$ cat src/rtl/npc_pkg.sv
// Shared definitions for the next-PC unit: default sizes and the next-PC source select encoding.
package npc_pkg;

    localparam int NPC_ADDR_W    = 8;
    localparam int NPC_RAS_DEPTH = 4;

    typedef enum logic [2:0] {
        NPC_SEL_SEQ  = 3'd0,
        NPC_SEL_BR   = 3'd1,
        NPC_SEL_JMP  = 3'd2,
        NPC_SEL_CALL = 3'd3,
        NPC_SEL_RET  = 3'd4
    } npc_sel_e;

endpackage

$ cat src/rtl/return_addr_stack.sv
// Circular return-address stack. When it is full, a push overwrites the oldest entry.
// Overflow and underflow both set a sticky error flag that only reset clears.
module return_addr_stack #(
    parameter int DEPTH = 4,
    parameter int W     = 8
) (
    input  logic         clock,
    input  logic         reset,
    input  logic         i_push,
    input  logic         i_pop,
    input  logic [W-1:0] i_data,
    output logic [W-1:0] o_top,
    output logic         o_empty,
    output logic         o_full,
    output logic         o_err
);

    localparam int PTR_W = $clog2(DEPTH);
    localparam int CNT_W = PTR_W + 1;

    logic [W-1:0]     r_mem [DEPTH];
    logic [PTR_W-1:0] r_ptr;
    logic [CNT_W-1:0] r_cnt;
    logic             r_err;
    logic [PTR_W-1:0] w_top_idx;

    // r_ptr points at the next free slot, so the top entry sits one below it.
    assign w_top_idx = r_ptr - PTR_W'(1);
    assign o_top     = r_mem[w_top_idx];
    assign o_empty   = (r_cnt == '0);
    assign o_full    = (r_cnt == CNT_W'(DEPTH));
    assign o_err     = r_err;

    always_ff @(posedge clock or posedge reset) begin
        if (reset) begin
            r_ptr <= '0;
            r_cnt <= '0;
            r_err <= 1'b0;
            for (int i = 0; i < DEPTH; i++) begin
                r_mem[i] <= '0;
            end
        end else if (i_pop) begin
            if (o_empty) begin
                r_err <= 1'b1;
            end else begin
                r_ptr <= w_top_idx;
                r_cnt <= r_cnt - CNT_W'(1);
            end
        end else if (i_push) begin
            r_mem[r_ptr] <= i_data;
            r_ptr        <= r_ptr + PTR_W'(1);
            if (o_full) begin
                r_err <= 1'b1;
            end else begin
                r_cnt <= r_cnt + CNT_W'(1);
            end
        end
    end

endmodule

$ cat src/rtl/next_pc_unit.sv
// Next-PC generator with a hardware return-address stack, feeding the PC register input.
// Optional macro NPC_STALL_EN adds a stall input that holds the PC and freezes the stack.
module next_pc_unit
    import npc_pkg::*;
#(
    parameter int ADDR_W    = NPC_ADDR_W,
    parameter int RAS_DEPTH = NPC_RAS_DEPTH
) (
    input  logic              clock,
    input  logic              reset,
`ifdef NPC_STALL_EN
    input  logic              stall,
`endif
    input  logic [ADDR_W-1:0] valorPC,
    input  logic              branch,
    input  logic              zero,
    input  logic              jump,
    input  logic              call,
    input  logic              ret,
    input  logic [ADDR_W-1:0] imm,
    output logic [ADDR_W-1:0] nextPC,
    output logic              ras_empty,
    output logic              ras_full,
    output logic              ras_err
);

    logic              w_stall;
    logic              w_push;
    logic              w_pop;
    logic [ADDR_W-1:0] w_seq;
    logic [ADDR_W-1:0] w_br;
    logic [ADDR_W-1:0] w_top;
    npc_sel_e          w_sel;

`ifdef NPC_STALL_EN
    assign w_stall = stall;
`else
    assign w_stall = 1'b0;
`endif

    // Same-width add of imm is the sign-extended offset taken modulo 2^ADDR_W.
    assign w_seq  = valorPC + ADDR_W'(1);
    assign w_br   = w_seq + imm;
    assign w_pop  = ret & ~w_stall;
    assign w_push = call & ~ret & ~w_stall;

    always_comb begin
        w_sel = NPC_SEL_SEQ;
        if (ret) begin
            if (!ras_empty) begin
                w_sel = NPC_SEL_RET;
            end
        end else if (call) begin
            w_sel = NPC_SEL_CALL;
        end else if (jump) begin
            w_sel = NPC_SEL_JMP;
        end else if (branch && zero) begin
            w_sel = NPC_SEL_BR;
        end
    end

    always_comb begin
        nextPC = w_seq;
        if (reset) begin
            nextPC = '0;
        end else if (w_stall) begin
            nextPC = valorPC;
        end else begin
            case (w_sel)
                NPC_SEL_BR:   nextPC = w_br;
                NPC_SEL_JMP:  nextPC = imm;
                NPC_SEL_CALL: nextPC = imm;
                NPC_SEL_RET:  nextPC = w_top;
                default:      nextPC = w_seq;
            endcase
        end
    end

    return_addr_stack #(
        .DEPTH (RAS_DEPTH),
        .W     (ADDR_W)
    ) u_ras (
        .clock   (clock),
        .reset   (reset),
        .i_push  (w_push),
        .i_pop   (w_pop),
        .i_data  (w_seq),
        .o_top   (w_top),
        .o_empty (ras_empty),
        .o_full  (ras_full),
        .o_err   (ras_err)
    );

endmodule

$ cat config.mk
export PLATFORM = asap7
export DESIGN_NAME = next_pc_unit
export DESIGN_NICKNAME = d
export VERILOG_FILES = /design/src/rtl/npc_pkg.sv /design/src/rtl/return_addr_stack.sv /design/src/rtl/next_pc_unit.sv
export SDC_FILE = /design/constraint.sdc
export NUM_CORES = 1
export LEC_CHECK = 0
export ABC_AREA = 1
export BUFFER_PORTS_ARGS = -buffer_cell BUFx4_ASAP7_75t_R
export CORE_AREA = 1.5 1.5 10.5 10.7
export CORNER = WC
export DETAILED_ROUTE_END_ITERATION = 7
export DIE_AREA = 0 0 12 12.2
export HOLD_SLACK_MARGIN = 10.0
export PLACE_DENSITY = 0.75
export SETUP_SLACK_MARGIN = 40.0
export SYNTH_ARGS = -nofsm -noshare
export SYNTH_HDL_FRONTEND = slang
export SYNTH_SLANG_ARGS = --single-unit
$ cat constraint.sdc
# times in ps, capacitances in fF
create_clock -name clock -period 410 [get_ports clock]
set_input_delay 20.5 -clock clock [delete_from_list [all_inputs] [get_ports clock]]
set_output_delay 20.5 -clock clock [all_outputs]
set_load 0.5 [all_outputs]
==> results.sh <==
export IMPL_dp_hpwl_um=659
export IMPL_syn_to_final_growth_pct=31.2
export IMPL_grt_pass1_wl_um=1410
export IMPL_syn_area_sq_um=40.7
export IMPL_drive_gt1_share_pct=36.2
export IMPL_ys_types=28
export IMPL_dr_pass1_iters=3
export IMPL_fillers=403
export IMPL_synth_area_leaders="DFFASRHQNx1 (35%), AO21x1 (8.8%), NOR2x1 (8.8%)"
export IMPL_fmax_ghz=2.10
export IMPL_cts_max_path_buffers=2
export IMPL_syn_area_per_cell_sq_um=0.124
export IMPL_crit_type="flop to output pin"
export IMPL_fin_skew_ps=6.49
export IMPL_irDropWorstVdd_mv=2.80
export IMPL_clkLatencyLatePin_ps=78
export IMPL_fin_crit_sh_pct=116
export IMPL_grt_overflow_total=0
export IMPL_ys_seq_area_share_pct=35.4
export IMPL_fp_dieArea_sq_um=146
export IMPL_min_path_type="primary input to asynchronous set/reset pin"
export IMPL_rrSetupSlack_ps=0.7
export IMPL_ios=34
export IMPL_core_area_sq_um=79.9
export IMPL_postRouteAntennaNets=0
export IMPL_use_m4_pct=1.46
export IMPL_r2r_end="u_ras.r_cnt[2]"
export IMPL_violations="negative setup slack"
export IMPL_fp_dieW_um=12
export IMPL_grt_use_m2_pct=16.2
export IMPL_crit_path_end_kind="output pin"
export IMPL_cts_sinks=38
export IMPL_die_y_um=12.2
export IMPL_final_common_cell="INVx1"
export IMPL_finalHoldViolCount=0
export IMPL_cp_data_arrival_time_ps=455
export IMPL_ys_flop_type="DFFASRHQNx1"
export IMPL_cp_top_family="simple AND/OR/NAND/NOR gates"
export IMPL_start_util_pct=51.0
export IMPL_grt_max_degree=34
export IMPL_final_cell_mix="INVx1 (58), BUFx2 (44), AO21x1 (41)"
export IMPL_finalSetupTns_ps=-501
export IMPL_num_vias=3190
export IMPL_ys_seq_elements=38
export IMPL_worstMarginPinSlew_ps=223
export IMPL_antennaDiodeCount=0
export IMPL_reg2reg_depth=8
export IMPL_netlist_instances=329
export IMPL_total_power_mw=0.501
export IMPL_startpoint_type="flop"
export IMPL_grt_pass1_vias=3065
export IMPL_slew_violations=0
export IMPL_synth_top_area_cell="DFFASRHQNx1"
export IMPL_via_per_inst=6.15
export IMPL_critPathMaxFanout=5
export IMPL_crit_top_cell="AOI21x1"
export IMPL_status="finished with violations"
export IMPL_r2r_start="u_ras.r_cnt[0]"
export IMPL_clkTransAtPathRegs_ps=50
export IMPL_crit_buf_inv=3
export IMPL_setup_viol=8
export IMPL_cts_buffers=5
export IMPL_cts_root_buf="BUFx2"
export IMPL_gr_max_usage_layer="M2"
export IMPL_rows=33
export IMPL_synth_top_cell_area_share_pct=35.4
export IMPL_worst_path_largest_cell_delay_ps=107
export IMPL_power_density_nw_per_um2=9370
export IMPL_tritoncts="built"
export IMPL_period_needed_ps=476
export IMPL_cap_violations=0
export IMPL_fin_nets=476
export IMPL_slowest_stage="DFFASRHQNx1"
export IMPL_leakage_nw=547
export IMPL_place_congestion=0.566
export IMPL_rsz0062_at_grt="true"
export IMPL_wire_per_inst_um=1.62
export IMPL_max_slew_margin_rel_pct=30.5
export IMPL_synth_warnings=1
export IMPL_drcViolationCount=0
export IMPL_cp_cell_sequence="AND3x4 > NOR2x2 > NOR2x1 > AND2x2 > INVx3 > BUFx6f > AOI21x1 > NAND2x1 > AOI21x1 > BUFx4f"
export IMPL_cts_max_level=2
export IMPL_routed_wirelength_um=840
export IMPL_gr_usage_m3_pct=15.3
export IMPL_port_buffers=33
export IMPL_drtIter0Drc=67
export IMPL_grt_total_usage_pct=7.20
export IMPL_critPathRequiredTime_ps=390
export IMPL_finalWorstSetupSlack_ps=-65.8
export IMPL_synthArstFlopShare_pct=100
==> through the flow <==
step / hold slack (ps) / util (%) / worst slack (ps) / instances / area [sq um]
after floorplan: 40.1 / - / -13.3 / 366 / 42.5
after global placement: 57.3 / 62.5 / -18.4 / 494 / 49.9
after detailed placement: 57.6 / 62.5 / -23.5 / 494 / 49.9
after CTS: 17.4 / 66.5 / -66.4 / 517 / 53.1
after global routing: 17.9 / 66.9 / -86.8 / 519 / 53.4
final: 19.0 / 66.9 / -65.8 / 519 / 53.4
==> where the power goes <==
group | internal, mW | total, mW | switching (mW)
clock | 0.0260 | 0.0530 | 0.0271
sequential | 0.146 | 0.170 | 0.0234
combinational | 0.154 | 0.278 | 0.123
total | 0.327 | 0.501 | 0.173
==> cell families after synthesis <==
kind of cell | synth area share (%)
AOI/OAI and AO/OA | 27.8
and+or+nand+nor | 21.7
buffers and inverters | 9.20
DFF | 35.4
xor gates and xnor gates | 4.72
adders and majority gates | 1.15
other | 0.107
==> layer usage <==
layer	up-vias	share of wire, %	wire length, um
M5	0	3.3	28
M2	1719	37	313
M1	1271	-	-
M7	-	0	0
M3	175	51	426
M4	25	8.5	71
M6	0	0	0
==> worst register-to-register path, stage by stage, from the launching register on <==
cell and delay [ps]:
DFFASRHQNx1 107, AND3x4 57, NOR2x2 22, NOR2x1 20, BUFx2 33, BUFx6f 27
AO21x1 38, AO21x1 38, XOR2x2 48
==> cells in the mapped netlist, drive strengths merged, types with 2 or more instances <==
| cell | n |
|---|---|
| AND2 | 17 |
| AND3 | 8 |
| AO21 | 41 |
| AO22 | 16 |
| AO221 | 5 |
| AOI21 | 14 |
| BUF | 10 |
| DFFASRHQN | 38 |
| INV | 68 |
| MAJ | 2 |
| NAND2 | 15 |
| NAND3 | 6 |
| NOR2 | 43 |
| OA21 | 11 |
| OA211 | 2 |
| OAI21 | 12 |
| OR3 | 3 |
| XOR2 | 12 |
==> what timing repair did <==
| item | in CTS | in global routing |
|---|---|---|
| setup buffers | 11 | 2 |
| hold buffers | 3 | 0 |
| gates cloned | 1 | 0 |
| resized for setup | 39 | 7 |
| setup endpoints to repair | 25 | 18 |
| hold endpoints to repair | 6 | 0 |
| pin swaps | 22 | 8 |
==> registers in the layout (all words and copies together) (netlist names) <==
signal       flops
u_ras.r_mem     32
u_ras.r_ptr      2
u_ras.o_err      1
u_ras.r_cnt      3
==> worst max-delay path by stage <==
stage | startpoint | slack, ps | cells after the start | endpoint
global placement | valorPC[0] | -18 | 13 | nextPC[7]
CTS | u_ras.r_cnt[2] | -66 | 10 | nextPC[7]
floorplan | u_ras.r_cnt[1] | -13 | 8 | nextPC[1]
detailed placement | valorPC[0] | -23 | 13 | nextPC[6]
finish | u_ras.r_cnt[0] | -66 | 10 | nextPC[7]
global route | u_ras.r_cnt[0] | -87 | 9 | nextPC[5]
==> cell type report <==
| class | count | area, sq um | share of cell area (%) |
|---|---|---|---|
| inverter | 68 | 3.13 | 5.87 |
| timing repair buffer | 88 | 8.21 | 15.4 |
| sequential | 38 | 14.4 | 27.0 |
| tie | 38 | 1.66 | 3.11 |
| tap | 66 | 1.92 | 3.60 |
| multi-input combinational | 213 | 23.3 | 43.6 |
| clock buffer | 8 | 0.816 | 1.53 |
Power figures use the tool's default switching activity.
